===== src/rtl/sinxro_timing_gen_if.sv =====
// Bundle between the sync/timing generator and the acquisition controller.
// Ports (from the generator's point of view, modport slave):
//   trig, counter_f_go                     in   frame trigger level, F machinery enable
//   m, mtr_clk                             out  one-hot mux phases, matrix clock
//   f, rd_n, clk_bufer, write_bufer        out  one-hot frame phases, strobes
//   write_too_mem                          out  memory write window
//   group_idx, board_idx, chenge_adres     out  indexing and address-change flag
//   busy, frame_done                       out  frame status
interface sinxro_timing_gen_if #(
    parameter int M_PHASES = 4,
    parameter int F_PHASES = 6,
    parameter int N_GROUP  = 3,
    parameter int N_BOARD  = 6
);
    localparam int GW = (N_GROUP > 1) ? $clog2(N_GROUP) : 1;
    localparam int BW = (N_BOARD > 1) ? $clog2(N_BOARD) : 1;

    logic                trig;
    logic                counter_f_go;
    logic [M_PHASES-1:0] m;
    logic                mtr_clk;
    logic [F_PHASES-1:0] f;
    logic                rd_n;
    logic                clk_bufer;
    logic                write_bufer;
    logic                write_too_mem;
    logic [GW-1:0]       group_idx;
    logic [BW-1:0]       board_idx;
    logic                chenge_adres;
    logic                busy;
    logic                frame_done;

    modport master (
        output trig, counter_f_go,
        input  m, mtr_clk, f, rd_n, clk_bufer, write_bufer, write_too_mem,
        input  group_idx, board_idx, chenge_adres, busy, frame_done
    );

    modport slave (
        input  trig, counter_f_go,
        output m, mtr_clk, f, rd_n, clk_bufer, write_bufer, write_too_mem,
        output group_idx, board_idx, chenge_adres, busy, frame_done
    );
endinterface


===== src/rtl/sinxro_timing_gen.sv =====
// Sync/timing generator: free-running one-hot mux phases with a matrix clock,
// one-hot frame phases with read/buffer strobes, a memory write window and
// board/group indexing, restarted by a rising trigger. Everything runs on
// frc_in and advances only on an internal clock-enable tick every DIV cycles.
// ONESHOT=1 stops after N_BOARD boards until the next trigger rise.
// Ports:
//   frc_in    in   clock
//   res_hard  in   synchronous active-high reset
//   bus       slave side of sinxro_timing_gen_if (trigger/enable in, phases,
//             strobes, indices and frame status out; all outputs registered)
module sinxro_timing_gen #(
    parameter int DIV      = 6,
    parameter int M_PHASES = 4,
    parameter int M_PERIOD = 9,
    parameter int F_PHASES = 6,
    parameter int SUB_LEN  = 8,
    parameter int WTM_ON   = 3,
    parameter int WTM_OFF  = 6,
    parameter int N_GROUP  = 3,
    parameter int N_BOARD  = 6,
    parameter int ONESHOT  = 0
) (
    input  logic              frc_in,
    input  logic              res_hard,
    sinxro_timing_gen_if.slave bus
);
    localparam int F_PERIOD = 2 * F_PHASES;
    localparam int DW = $clog2(DIV);
    localparam int MW = $clog2(M_PERIOD);
    localparam int FW = $clog2(F_PERIOD);
    localparam int SW = (SUB_LEN > 1) ? $clog2(SUB_LEN) : 1;
    localparam int GW = (N_GROUP > 1) ? $clog2(N_GROUP) : 1;
    localparam int BW = (N_BOARD > 1) ? $clog2(N_BOARD) : 1;
    localparam bit ONE_SHOT_MODE = (ONESHOT != 0);

    logic [DW-1:0]       div_cnt_r;
    logic [MW-1:0]       m_cnt_r;
    logic [M_PHASES-1:0] m_r;
    logic                mtr_clk_r;
    logic                trig_d_r;
    logic [FW-1:0]       f_cnt_r;
    logic [SW-1:0]       sub_r;
    logic [GW-1:0]       group_r;
    logic [BW-1:0]       board_r;
    logic [F_PHASES-1:0] f_r;
    logic                rd_n_r, clk_bufer_r, write_bufer_r, wtm_r;
    logic                chenge_r, busy_r, frame_done_r, seen_trig_r;

    logic                tick_s, trig_rise_s, m_wrap_s;
    logic [MW-1:0]       m_cnt_nx_s;
    logic [M_PHASES-1:0] m_nx_s;
    logic [FW-1:0]       f_inc_s, f_cnt_nx_s;
    logic [SW-1:0]       sub_inc_s, sub_nx_s;
    logic [GW-1:0]       group_inc_s, group_nx_s;
    logic [BW-1:0]       board_inc_s, board_nx_s;
    logic                f_wrap_s, sub_wrap_s, board_last_s, live_s;
    logic [F_PHASES-1:0] f_nx_s;
    logic                wtm_nx_s, busy_nx_s, done_nx_s, seen_nx_s;

    // Tick enable, trigger edge and the free-running mux phase counter.
    always_comb begin
        tick_s      = (div_cnt_r == DW'(DIV - 1));
        trig_rise_s = bus.trig & ~trig_d_r;
        m_wrap_s    = (m_cnt_r == MW'(M_PERIOD - 1));
        m_cnt_nx_s  = m_wrap_s ? MW'(0) : m_cnt_r + MW'(1);
        for (int k = 0; k < M_PHASES; k++) begin
            m_nx_s[k] = (m_cnt_nx_s == MW'(2 * k));
        end
    end

    // Frame machinery next state; priority GO=0 > trigger rise > stopped > advance.
    always_comb begin
        f_wrap_s     = (f_cnt_r == FW'(F_PERIOD - 1));
        f_inc_s      = f_wrap_s ? FW'(0) : f_cnt_r + FW'(1);
        sub_wrap_s   = (sub_r == SW'(SUB_LEN - 1));
        sub_inc_s    = sub_wrap_s ? SW'(0) : sub_r + SW'(1);
        if (sub_wrap_s) begin
            group_inc_s = (group_r == GW'(N_GROUP - 1)) ? GW'(0) : group_r + GW'(1);
        end else begin
            group_inc_s = group_r;
        end
        if (f_wrap_s) begin
            board_inc_s = (board_r == BW'(N_BOARD - 1)) ? BW'(0) : board_r + BW'(1);
        end else begin
            board_inc_s = board_r;
        end
        board_last_s = f_wrap_s && (board_r == BW'(N_BOARD - 1));

        f_cnt_nx_s = f_cnt_r;
        sub_nx_s   = sub_r;
        group_nx_s = group_r;
        board_nx_s = board_r;
        live_s     = 1'b0;
        wtm_nx_s   = 1'b0;
        busy_nx_s  = busy_r;
        done_nx_s  = 1'b0;
        seen_nx_s  = seen_trig_r;

        if (!bus.counter_f_go) begin
            f_cnt_nx_s = FW'(0);
            sub_nx_s   = SW'(0);
            group_nx_s = GW'(0);
            board_nx_s = BW'(0);
            busy_nx_s  = 1'b0;
        end else if (trig_rise_s) begin
            f_cnt_nx_s = FW'(0);
            sub_nx_s   = SW'(0);
            group_nx_s = GW'(0);
            board_nx_s = BW'(0);
            busy_nx_s  = 1'b1;
            seen_nx_s  = 1'b1;
            live_s     = 1'b1;
        end else if (ONE_SHOT_MODE && !busy_r) begin
            // Stopped after a completed one-shot frame: hold, strobes idle.
            live_s = 1'b0;
        end else begin
            f_cnt_nx_s = f_inc_s;
            sub_nx_s   = sub_inc_s;
            group_nx_s = group_inc_s;
            board_nx_s = board_inc_s;
            live_s     = 1'b1;
            if (sub_inc_s == SW'(WTM_ON)) begin
                wtm_nx_s = 1'b1;
            end else if (sub_inc_s == SW'(WTM_OFF)) begin
                wtm_nx_s = 1'b0;
            end else begin
                wtm_nx_s = wtm_r;
            end
            if (board_last_s) begin
                done_nx_s = 1'b1;
                if (ONE_SHOT_MODE) begin
                    busy_nx_s  = 1'b0;
                    live_s     = 1'b0;
                    f_cnt_nx_s = FW'(0);
                    sub_nx_s   = SW'(0);
                    wtm_nx_s   = 1'b0;
                end else begin
                    busy_nx_s = seen_trig_r;
                end
            end else begin
                busy_nx_s = ONE_SHOT_MODE ? 1'b1 : seen_trig_r;
            end
        end

        for (int k = 0; k < F_PHASES; k++) begin
            f_nx_s[k] = live_s && (f_cnt_nx_s == FW'(2 * k));
        end
    end

    // State and registered outputs; everything updates only on tick.
    always_ff @(posedge frc_in) begin
        if (res_hard) begin
            div_cnt_r     <= DW'(0);
            m_cnt_r       <= MW'(0);
            m_r           <= {M_PHASES{1'b0}};
            mtr_clk_r     <= 1'b1;
            trig_d_r      <= 1'b0;
            f_cnt_r       <= FW'(0);
            sub_r         <= SW'(0);
            group_r       <= GW'(0);
            board_r       <= BW'(0);
            f_r           <= {F_PHASES{1'b0}};
            rd_n_r        <= 1'b1;
            clk_bufer_r   <= 1'b0;
            write_bufer_r <= 1'b0;
            wtm_r         <= 1'b0;
            chenge_r      <= 1'b0;
            busy_r        <= 1'b0;
            frame_done_r  <= 1'b0;
            seen_trig_r   <= 1'b0;
        end else begin
            div_cnt_r <= tick_s ? DW'(0) : div_cnt_r + DW'(1);
            if (tick_s) begin
                m_cnt_r <= m_cnt_nx_s;
                m_r     <= m_nx_s;
                if (m_wrap_s) begin
                    mtr_clk_r <= ~mtr_clk_r;
                end
                trig_d_r      <= bus.trig;
                f_cnt_r       <= f_cnt_nx_s;
                sub_r         <= sub_nx_s;
                group_r       <= group_nx_s;
                board_r       <= board_nx_s;
                f_r           <= f_nx_s;
                rd_n_r        <= ~(live_s && (f_cnt_nx_s[1:0] == 2'd3));
                clk_bufer_r   <= live_s && (f_cnt_nx_s[1:0] == 2'd2);
                write_bufer_r <= live_s && (sub_nx_s == SW'(SUB_LEN - 1));
                wtm_r         <= wtm_nx_s;
                chenge_r      <= ({board_nx_s, group_nx_s} != {board_r, group_r});
                busy_r        <= busy_nx_s;
                frame_done_r  <= done_nx_s;
                seen_trig_r   <= seen_nx_s;
            end
        end
    end

    assign bus.m             = m_r;
    assign bus.mtr_clk       = mtr_clk_r;
    assign bus.f             = f_r;
    assign bus.rd_n          = rd_n_r;
    assign bus.clk_bufer     = clk_bufer_r;
    assign bus.write_bufer   = write_bufer_r;
    assign bus.write_too_mem = wtm_r;
    assign bus.group_idx     = group_r;
    assign bus.board_idx     = board_r;
    assign bus.chenge_adres  = chenge_r;
    assign bus.busy          = busy_r;
    assign bus.frame_done    = frame_done_r;
endmodule


===== src/flat_wrapper.sv =====
// flat-port wrapper written by rule: the top's interface ports become plain ports
module sinxro_timing_gen_flat 
#(
    parameter int DIV      = 6,
    parameter int M_PHASES = 4,
    parameter int M_PERIOD = 9,
    parameter int F_PHASES = 6,
    parameter int SUB_LEN  = 8,
    parameter int WTM_ON   = 3,
    parameter int WTM_OFF  = 6,
    parameter int N_GROUP  = 3,
    parameter int N_BOARD  = 6,
    parameter int ONESHOT  = 0
)
  (frc_in, res_hard, bus_trig, bus_counter_f_go, bus_m, bus_mtr_clk, bus_f, bus_rd_n, bus_clk_bufer, bus_write_bufer, bus_write_too_mem, bus_group_idx, bus_board_idx, bus_chenge_adres, bus_busy, bus_frame_done);
  sinxro_timing_gen_if #(.M_PHASES(M_PHASES), .F_PHASES(F_PHASES), .N_GROUP(N_GROUP), .N_BOARD(N_BOARD)) bus_i ();
  input  logic frc_in;
  input  logic res_hard;
  input wire logic [$bits(bus_i.trig)-1:0] bus_trig;
  input wire logic [$bits(bus_i.counter_f_go)-1:0] bus_counter_f_go;
  output wire logic [$bits(bus_i.m)-1:0] bus_m;
  output wire logic [$bits(bus_i.mtr_clk)-1:0] bus_mtr_clk;
  output wire logic [$bits(bus_i.f)-1:0] bus_f;
  output wire logic [$bits(bus_i.rd_n)-1:0] bus_rd_n;
  output wire logic [$bits(bus_i.clk_bufer)-1:0] bus_clk_bufer;
  output wire logic [$bits(bus_i.write_bufer)-1:0] bus_write_bufer;
  output wire logic [$bits(bus_i.write_too_mem)-1:0] bus_write_too_mem;
  output wire logic [$bits(bus_i.group_idx)-1:0] bus_group_idx;
  output wire logic [$bits(bus_i.board_idx)-1:0] bus_board_idx;
  output wire logic [$bits(bus_i.chenge_adres)-1:0] bus_chenge_adres;
  output wire logic [$bits(bus_i.busy)-1:0] bus_busy;
  output wire logic [$bits(bus_i.frame_done)-1:0] bus_frame_done;
  assign bus_i.trig = bus_trig;
  assign bus_i.counter_f_go = bus_counter_f_go;
  assign bus_m = bus_i.m;
  assign bus_mtr_clk = bus_i.mtr_clk;
  assign bus_f = bus_i.f;
  assign bus_rd_n = bus_i.rd_n;
  assign bus_clk_bufer = bus_i.clk_bufer;
  assign bus_write_bufer = bus_i.write_bufer;
  assign bus_write_too_mem = bus_i.write_too_mem;
  assign bus_group_idx = bus_i.group_idx;
  assign bus_board_idx = bus_i.board_idx;
  assign bus_chenge_adres = bus_i.chenge_adres;
  assign bus_busy = bus_i.busy;
  assign bus_frame_done = bus_i.frame_done;
  sinxro_timing_gen #(.DIV(DIV), .M_PHASES(M_PHASES), .M_PERIOD(M_PERIOD), .F_PHASES(F_PHASES), .SUB_LEN(SUB_LEN), .WTM_ON(WTM_ON), .WTM_OFF(WTM_OFF), .N_GROUP(N_GROUP), .N_BOARD(N_BOARD), .ONESHOT(ONESHOT)) u_core (.frc_in(frc_in), .res_hard(res_hard), .bus(bus_i));
endmodule

===== config.mk =====
export PLATFORM = asap7
export DESIGN_NAME = sinxro_timing_gen_flat
export DESIGN_NICKNAME = d
export VERILOG_FILES = /design/src/rtl/sinxro_timing_gen_if.sv /design/src/rtl/sinxro_timing_gen.sv /design/src/flat_wrapper.sv
export SDC_FILE = /design/constraint.sdc
export NUM_CORES = 1
export LEC_CHECK = 0
export CAP_MARGIN = 20
export CORE_MARGIN = 1
export CORE_UTILIZATION = 35
export CORNER = BC
export DETAILED_ROUTE_END_ITERATION = 10
export DONT_BUFFER_PORTS = 1
export SYNTH_ARGS = -nofsm -noshare
export SYNTH_HDL_FRONTEND = slang
export SYNTH_SLANG_ARGS = --single-unit
export TNS_END_PERCENT = 50

===== constraint.sdc =====
# times in ps, capacitances in fF
create_clock -name frc_in -period 195 [get_ports frc_in]
set_input_delay 19.5 -clock frc_in [delete_from_list [all_inputs] [get_ports frc_in]]
set_output_delay 19.5 -clock frc_in [all_outputs]
set_load 2 [all_outputs]

==> flow_summary_export.csv, run 1 <==
group,metric,value,unit
setup_path,setup.worst_path.class,"reg2reg",
floorplanning,core_area,75.58,um^2
placed_design,io_buffer_count,0,
yosys,yosysTopAreaCellShare,41.73,%
timing,hold_viol_final,0,
setup_path,worst_r2r_endpoint,"u_core.bus.f[5]",
timing,timing_worst_slew_pin_value,76.85,ps
yosys,synth_top_cells_by_area,"DFFHQNx1_ASAP7_75t_R, AO21x1_ASAP7_75t_R, INVx1_ASAP7_75t_R",
clock_network,postCtsSetupRepairBufs,0,
yosys,yosys.area.top_type,"DFFHQNx1_ASAP7_75t_R",
clock_network,tritoncts,"built",
global_route,vias_in_the_first_global_route,1722,
yosys,combinational_family_with_the_most_area_after_synthesis,"simple AND/OR/NAND/NOR gates",
global_route,globalRoute.totalOverflow,0,
setup_path,path_buf_inv,0,
floorplanning,initial_utilization,36.05,%
setup_path,worst_ep_arrival_time,201,ps
setup_path,critPathMaxStageDelay,45,ps
yosys,synthesis.area_per_instance,0.1279,um^2
timing,maxSlewHeadroom,75.98,%
yosys,netlist_area,27.25,um^2
yosys,share_of_synthesized_cell_area_in_full_adder_half_adder_and_majority_cells,0,%
setup_path,critPathSlowestCell,"DFFHQNx1_ASAP7_75t_R",
yosys,synthesis.nets,217,
yosys,netlist-cell-type-count,35,
final_layout,commonest_non_fill_non_tap_cells_in_the_layout,"DFFHQNx1_ASAP7_75t_R, INVx1_ASAP7_75t_R, AO21x1_ASAP7_75t_R",
hold_path,timing.hold.worst_path_depth,2,
timing,final_period_utilization,87.02,%
drt,firstDrtPassIters,3,
timing,minimum_hold_slack,2.576,ps
drt,viasPerCell,6.555,
clock_network,cts-htree-levels,2,
setup_path,timing.critical_path.required,226,ps
drt,wl_per_cell,1.792,um
timing,clock_skew,3.992,ps
yosys,synth_simple_gate_area_share,24.29,%
setup_path,reg2reg_slack,25,ps
power_and_ir_drop,power_per_cell_area,17520,nW/um^2
setup_path,rr_startpoint,"u_core.trig_d_r",
yosys,synth_cells,213,
yosys,ys.warnings.count,1,
power_and_ir_drop,static-leakage-power,18.25,nW
yosys,synth_seq_area_share,41.73,%
floorplanning,die_width,10.82,um
setup_path,worstPathCellList,"NAND2x1 -> AND5x2 -> AND5x1 -> AO21x1",
global_route,grtUsageTotal,5.722,%
power_and_ir_drop,ir_drop,3.695,mV
final_layout,seqCellArea,11.37,um^2
timing,rsz0062_at_grt,"no",
timing,finalCriticalPeriod,169.7,ps
timing,totalNegativeSetupSlack,0,ps
final_layout,share_of_layout_cells_above_drive_strength_1,22.37,%
clock_network,cts_root_buffer,"BUFx2_ASAP7_75t_R",
clock_network,clk_pin_slew,27,ps
timing,timing_max_transition_violations_final,0,
final_layout,multi_input_comb_area,13.22,um^2
yosys,synth_compound_area_share,21.88,%
drt,vias,1855,
floorplanning,ios,27,
hold_path,hold_path.class,"in2reg",
timing,max_freq,5893,MHz
drt,ant_nets,0,
job,maxCapViolations,0,
floorplanning,floorplan.rows,32,
setup_path,setup.worst_path.start_class,"flop",
final_layout,layout.filler_cells,367,
setup_path,worstRegToRegCells,4,
global_route,largest_net_degree_at_the_start_of_global_routing,16,
power_and_ir_drop,finalPower,0.5183,mW
drt,first_iter_violations,51,
hold_path,worst_hold_path.endpoint,"u_core.div_cnt_r[2]",
setup_path,cp_max_fo,8,
setup_path,worst_path_dominant_cell_family,"simple AND/OR/NAND/NOR gates",
placed_design,gpl.final_weighted_congestion,0.5649,
hold_path,worstHoldStart,"res_hard",
floorplanning,die_height,10.82,um
setup_path,timing.critical_path.to_type,"flop",
yosys,yosys.area_share.xor_xnor,2.354,%
timing,setup_violations,0,
final_layout,syn_to_final_growth,8.561,%
final_layout,commonest_non_fill_non_tap_cell_in_the_layout,"DFFHQNx1_ASAP7_75t_R",
clock_network,clkSinkCount,39,
drt,wl,507,um
outcome,status,"completed",
placed_design,place.detailed.hpwl,370.3,um
clock_network,post_cts_repair_resize_count,0,
clock_network,ctsLongestPathBuffers,2,
drt,route.detailed.drc,0,
yosys,synth_seq_cells,39,
final_layout,final_net_count,223,
clock_network,clock_latency_late_sink,39,ps
clock_network,cts_made_buffers,5,
global_route,grt_first_pass_wirelength,841,um
final_layout,antennaDiodeCount,0,
floorplanning,die_area,117.1,um^2
## stage by stage
step,setup slack (ps),area [um^2],utilization [%],instances
2_1_floorplan,21.24,27.25,-,213
3_3_place_gp,26.68,28.58,37.81,272
3_5_place_dp,23.94,28.58,37.81,272
4_1_cts,25.13,29.58,39.14,283
5_1_grt,20.70,29.58,39.14,283
6_report,25.31,29.58,39.14,283
## worst reg2reg max path: cells and delay by family, from the launching register on
family             cells  stage delay [ps]
and+or+nand+nor        3              105
DFF                    1               45
AOI/OAI and AO/OA      1               12
## state kept, by name (all words and copies together), names as in the netlist, 2 cells and up
register,cells
u_core.bus.f,6
u_core.bus.group_idx,2
u_core.div_cnt_r,3
u_core.f_cnt_r,4
u_core.bus.board_idx,3
u_core.m_cnt_r,4
u_core.bus.m,4
u_core.sub_r,3
## area by class of cell
| type | instances | area share (%) |
|---|---|---|
| Sequential cell | 39 | 38.44 |
| Tap cell | 64 | 6.309 |
| Inverter | 38 | 5.668 |
| Multi-Input combinational cell | 126 | 44.70 |
| Timing Repair Buffer | 9 | 2.464 |
| Clock buffer | 7 | 2.415 |
## routing by layer
metal	vias up	global-route usage (%)	routed length, um
M5	0	1.741	24
M3	82	10.87	234
M7	-	0	0
M2	1005	13.43	209
M1	747	-	-
M4	21	1.818	38
M6	0	0	0
## cell usage after synthesis, drive strengths merged
cell type and n:
AO33 1, AO21 21, NOR2 5, INV 38
OAI21 4, NAND2 10, OR2 1, XNOR2 3
OR4 3, OR5 3, OA211 7, AND3 10
AO32 4, NAND3 1, AND4 7, BUF 10
AO22 1, AND2 12, AOI22 2, AND5 5
OR3 10, XOR2 1, OAI22 2, OA21 2
OA33 1, AOI21 10, DFFHQN 39
## worst max-delay path by stage
| stage | slack [ps] | to | cells past startpoint | from |
|---|---|---|---|---|
| after floorplan | 21 | u_core.bus.m[2] | 5 | u_core.div_cnt_r[0] |
| after global placement | 27 | u_core.bus.f[3] | 4 | u_core.trig_d_r |
| after detailed placement | 24 | u_core.bus.f[5] | 4 | u_core.trig_d_r |
| after CTS | 25 | u_core.bus.f[5] | 4 | u_core.trig_d_r |
| after global routing | 21 | u_core.bus.f[5] | 4 | u_core.trig_d_r |
| final | 25 | u_core.bus.f[5] | 4 | u_core.trig_d_r |
## power by group
part	switching [mW]	total (mW)	internal (mW)	leakage (nW)
sequential	0.00392	0.306	0.303	6.34
clock	0.0974	0.179	0.0816	0.533
combinational	0.0203	0.0329	0.0126	11.4
## kinds of logic after synthesis
logic type      Yosys count
flops                    39
compound gates           55
buf+inv                  48
xor+xnor                  4
simple gates             67
## timing repair
action / CTS / global route
endpoints found under the hold margin: 17 / 0
hold buffers: 4 / 0
setup endpoints to repair: 0 / 0
Note: power is estimated with default switching activity, not from simulation.
==> inputs of run 2 (changes only) <==
Settings changed: REMOVE_ABC_BUFFERS set to 1.
==> flow_summary_export.csv, run 2 (synthesized netlist as in run 1, its figures left out) <==
group,metric,value,unit
outcome,status,"completed",
timing,setup_slack,25.64,ps
timing,timing_max_transition_violations_final,0,
floorplanning,ios,27,
clock_network,clock_latency_late_sink,40,ps
power_and_ir_drop,sw_frac_of_total,25.93,%
drt,m2_wirelength,205,um
timing,setup_violations,0,
clock_network,ctsLongestPathBuffers,2,
placed_design,io_buffer_count,0,
drt,wl,504,um
power_and_ir_drop,internal_power,0.3627,mW
final_layout,share_of_layout_cells_above_drive_strength_1,22.73,%
floorplanning,floorplan.rows,32,
drt,route.detailed.drc,0,
timing,max_freq,5905,MHz
timing,rsz0062_at_grt,"no",
hold_path,hold_path.class,"in2reg",
clock_network,clk_pin_slew,28,ps
timing,finalCriticalPeriod,169.4,ps
power_and_ir_drop,power.share.combinational,6.9,%
setup_path,cp_max_fo,8,
setup_path,path_buf_inv,0,
setup_path,critPathMaxStageDelay,46,ps
setup_path,critPathSlowestCell,"DFFHQNx1_ASAP7_75t_R",
setup_path,worstPathCellList,"NAND2x1 -> AND5x2 -> AND5x1 -> AO21x1",
floorplanning,initial_utilization,36.05,%
final_layout,commonest_non_fill_non_tap_cells_in_the_layout,"DFFHQNx1_ASAP7_75t_R, INVx1_ASAP7_75t_R, AO21x1_ASAP7_75t_R",
power_and_ir_drop,power.sequential.fraction,62.6,%
floorplanning,die_width,10.82,um
drt,firstDrtPassIters,4,
power_and_ir_drop,ir_drop,3.139,mV
final_layout,layout.filler_cells,372,
drt,wl_per_cell,1.775,um
final_layout,syn_to_final_growth,8.079,%
power_and_ir_drop,static-leakage-power,17.98,nW
global_route,grtUsageTotal,5.426,%
drt,first_iter_violations,41,
timing,timing_worst_slew_pin_value,73.71,ps
final_layout,commonest_non_fill_non_tap_cell_in_the_layout,"DFFHQNx1_ASAP7_75t_R",
timing,hold_viol_final,0,
timing,clock_skew,4.402,ps
drt,viasPerCell,6.630,
global_route,vias_in_the_first_global_route,1675,
power_and_ir_drop,clock_power_share,30.5,%
drt,ant_nets,0,
clock_network,clkSinkCount,39,
setup_path,worst_ep_arrival_time,202,ps
setup_path,timing.critical_path.to_type,"flop",
drt,m3_routed_wirelength,230,um
clock_network,cts_root_buffer,"BUFx2_ASAP7_75t_R",
setup_path,timing.critical_path.required,228,ps
final_layout,largest_register_ffs,6,
global_route,grt_first_pass_wirelength,787,um
timing,totalNegativeSetupSlack,0,ps
global_route,globalRoute.totalOverflow,0,
job,maxCapViolations,0,
clock_network,postCtsSetupRepairBufs,0,
power_and_ir_drop,power_per_cell_area,16630,nW/um^2
placed_design,gpl.final_weighted_congestion,0.5431,
power_and_ir_drop,net-switching-power,0.1270,mW
setup_path,worst_path_dominant_cell_family,"simple AND/OR/NAND/NOR gates",
clock_network,cts_made_buffers,5,
placed_design,place_worst_setup_slack,25.03,ps
timing,final_period_utilization,86.85,%
floorplanning,core_area,75.58,um^2
drt,vias,1883,
floorplanning,die_height,10.82,um
setup_path,setup.worst_path.class,"reg2reg",
global_route,largest_net_degree_at_the_start_of_global_routing,16,
clock_network,tritoncts,"built",
final_layout,final_net_count,223,
final_layout,antennaDiodeCount,0,
floorplanning,die_area,117.1,um^2
drt,topRoutingLayerUsed,"M6",
clock_network,cts-htree-levels,2,
setup_path,setup.worst_path.start_class,"flop",
timing,maxSlewHeadroom,76.96,%
placed_design,place.detailed.hpwl,365.2,um
drt,dr_wl_m4,50,um
[run 2: cell types whose count changed in the layout (fill, tap and decap cells not counted)]
cell                delta
INVx3_ASAP7_75t_R      +2
BUFx12_ASAP7_75t_R     -1
BUFx4f_ASAP7_75t_R     -1
BUFx2_ASAP7_75t_R      +1
[run 2: power by group through the flow]
stage	combinational [mW]	sequential (mW)	clock (mW)
floorplan	0.0211	0.320	0
global placement	0.0291	0.319	0
detailed placement	0.0291	0.319	0
CTS	0.0337	0.307	0.154
global route	0.0351	0.307	0.161
finish	0.0336	0.307	0.149
[run 2: path summary, 6_finish.rpt]
check                           slack (ps)  depth (start not counted)       startpoint                 to
worst max register to register          26                          4  u_core.trig_d_r    u_core.bus.f[5]
worst max-delay path                    26                          4  u_core.trig_d_r    u_core.bus.f[5]
worst min register to register          36                          1  u_core.bus.busy    u_core.bus.busy
worst min-delay path                     2                          2         res_hard  u_core.f_cnt_r[2]
[run 2: final cells by class]
class | instances | area, um^2 | share of cell area, %
multi-input combinational | 126 | 13.22 | 44.90
sequential | 39 | 11.37 | 38.61
tap | 64 | 1.866 | 6.337
inverter | 38 | 1.677 | 5.693
timing repair buffer | 9 | 0.7290 | 2.475
clock buffer | 6 | 0.4374 | 1.485
clock inverter | 2 | 0.1458 | 0.4950
[run 2: through the flow]
stage	power (mW)	utilization [%]	instance area, um^2	instances	hold WS, ps
final	0.4897	38.97	29.45	284	2.104
after global routing	0.5034	38.97	29.45	284	0.9172
after CTS	0.4942	38.97	29.45	284	0.7525
after detailed placement	0.3482	37.81	28.58	272	16.63
after global placement	0.3481	37.81	28.58	272	16.42
after floorplan	0.3412	-	26.27	203	14.23
[run 2: layer usage]
metal  global-route usage [%]  up-vias
M2                      11.99     1019
M1                          -      748
M4                      2.460       20
M7                          0        -
M6                          0        0
M3                      10.33       93
M5                      1.704        3
[run 2: repair_timing]
item | in CTS | in global routing
hold buffers | 4 | 0
hold endpoints to repair | 16 | 0
resized for setup | 0 | 0
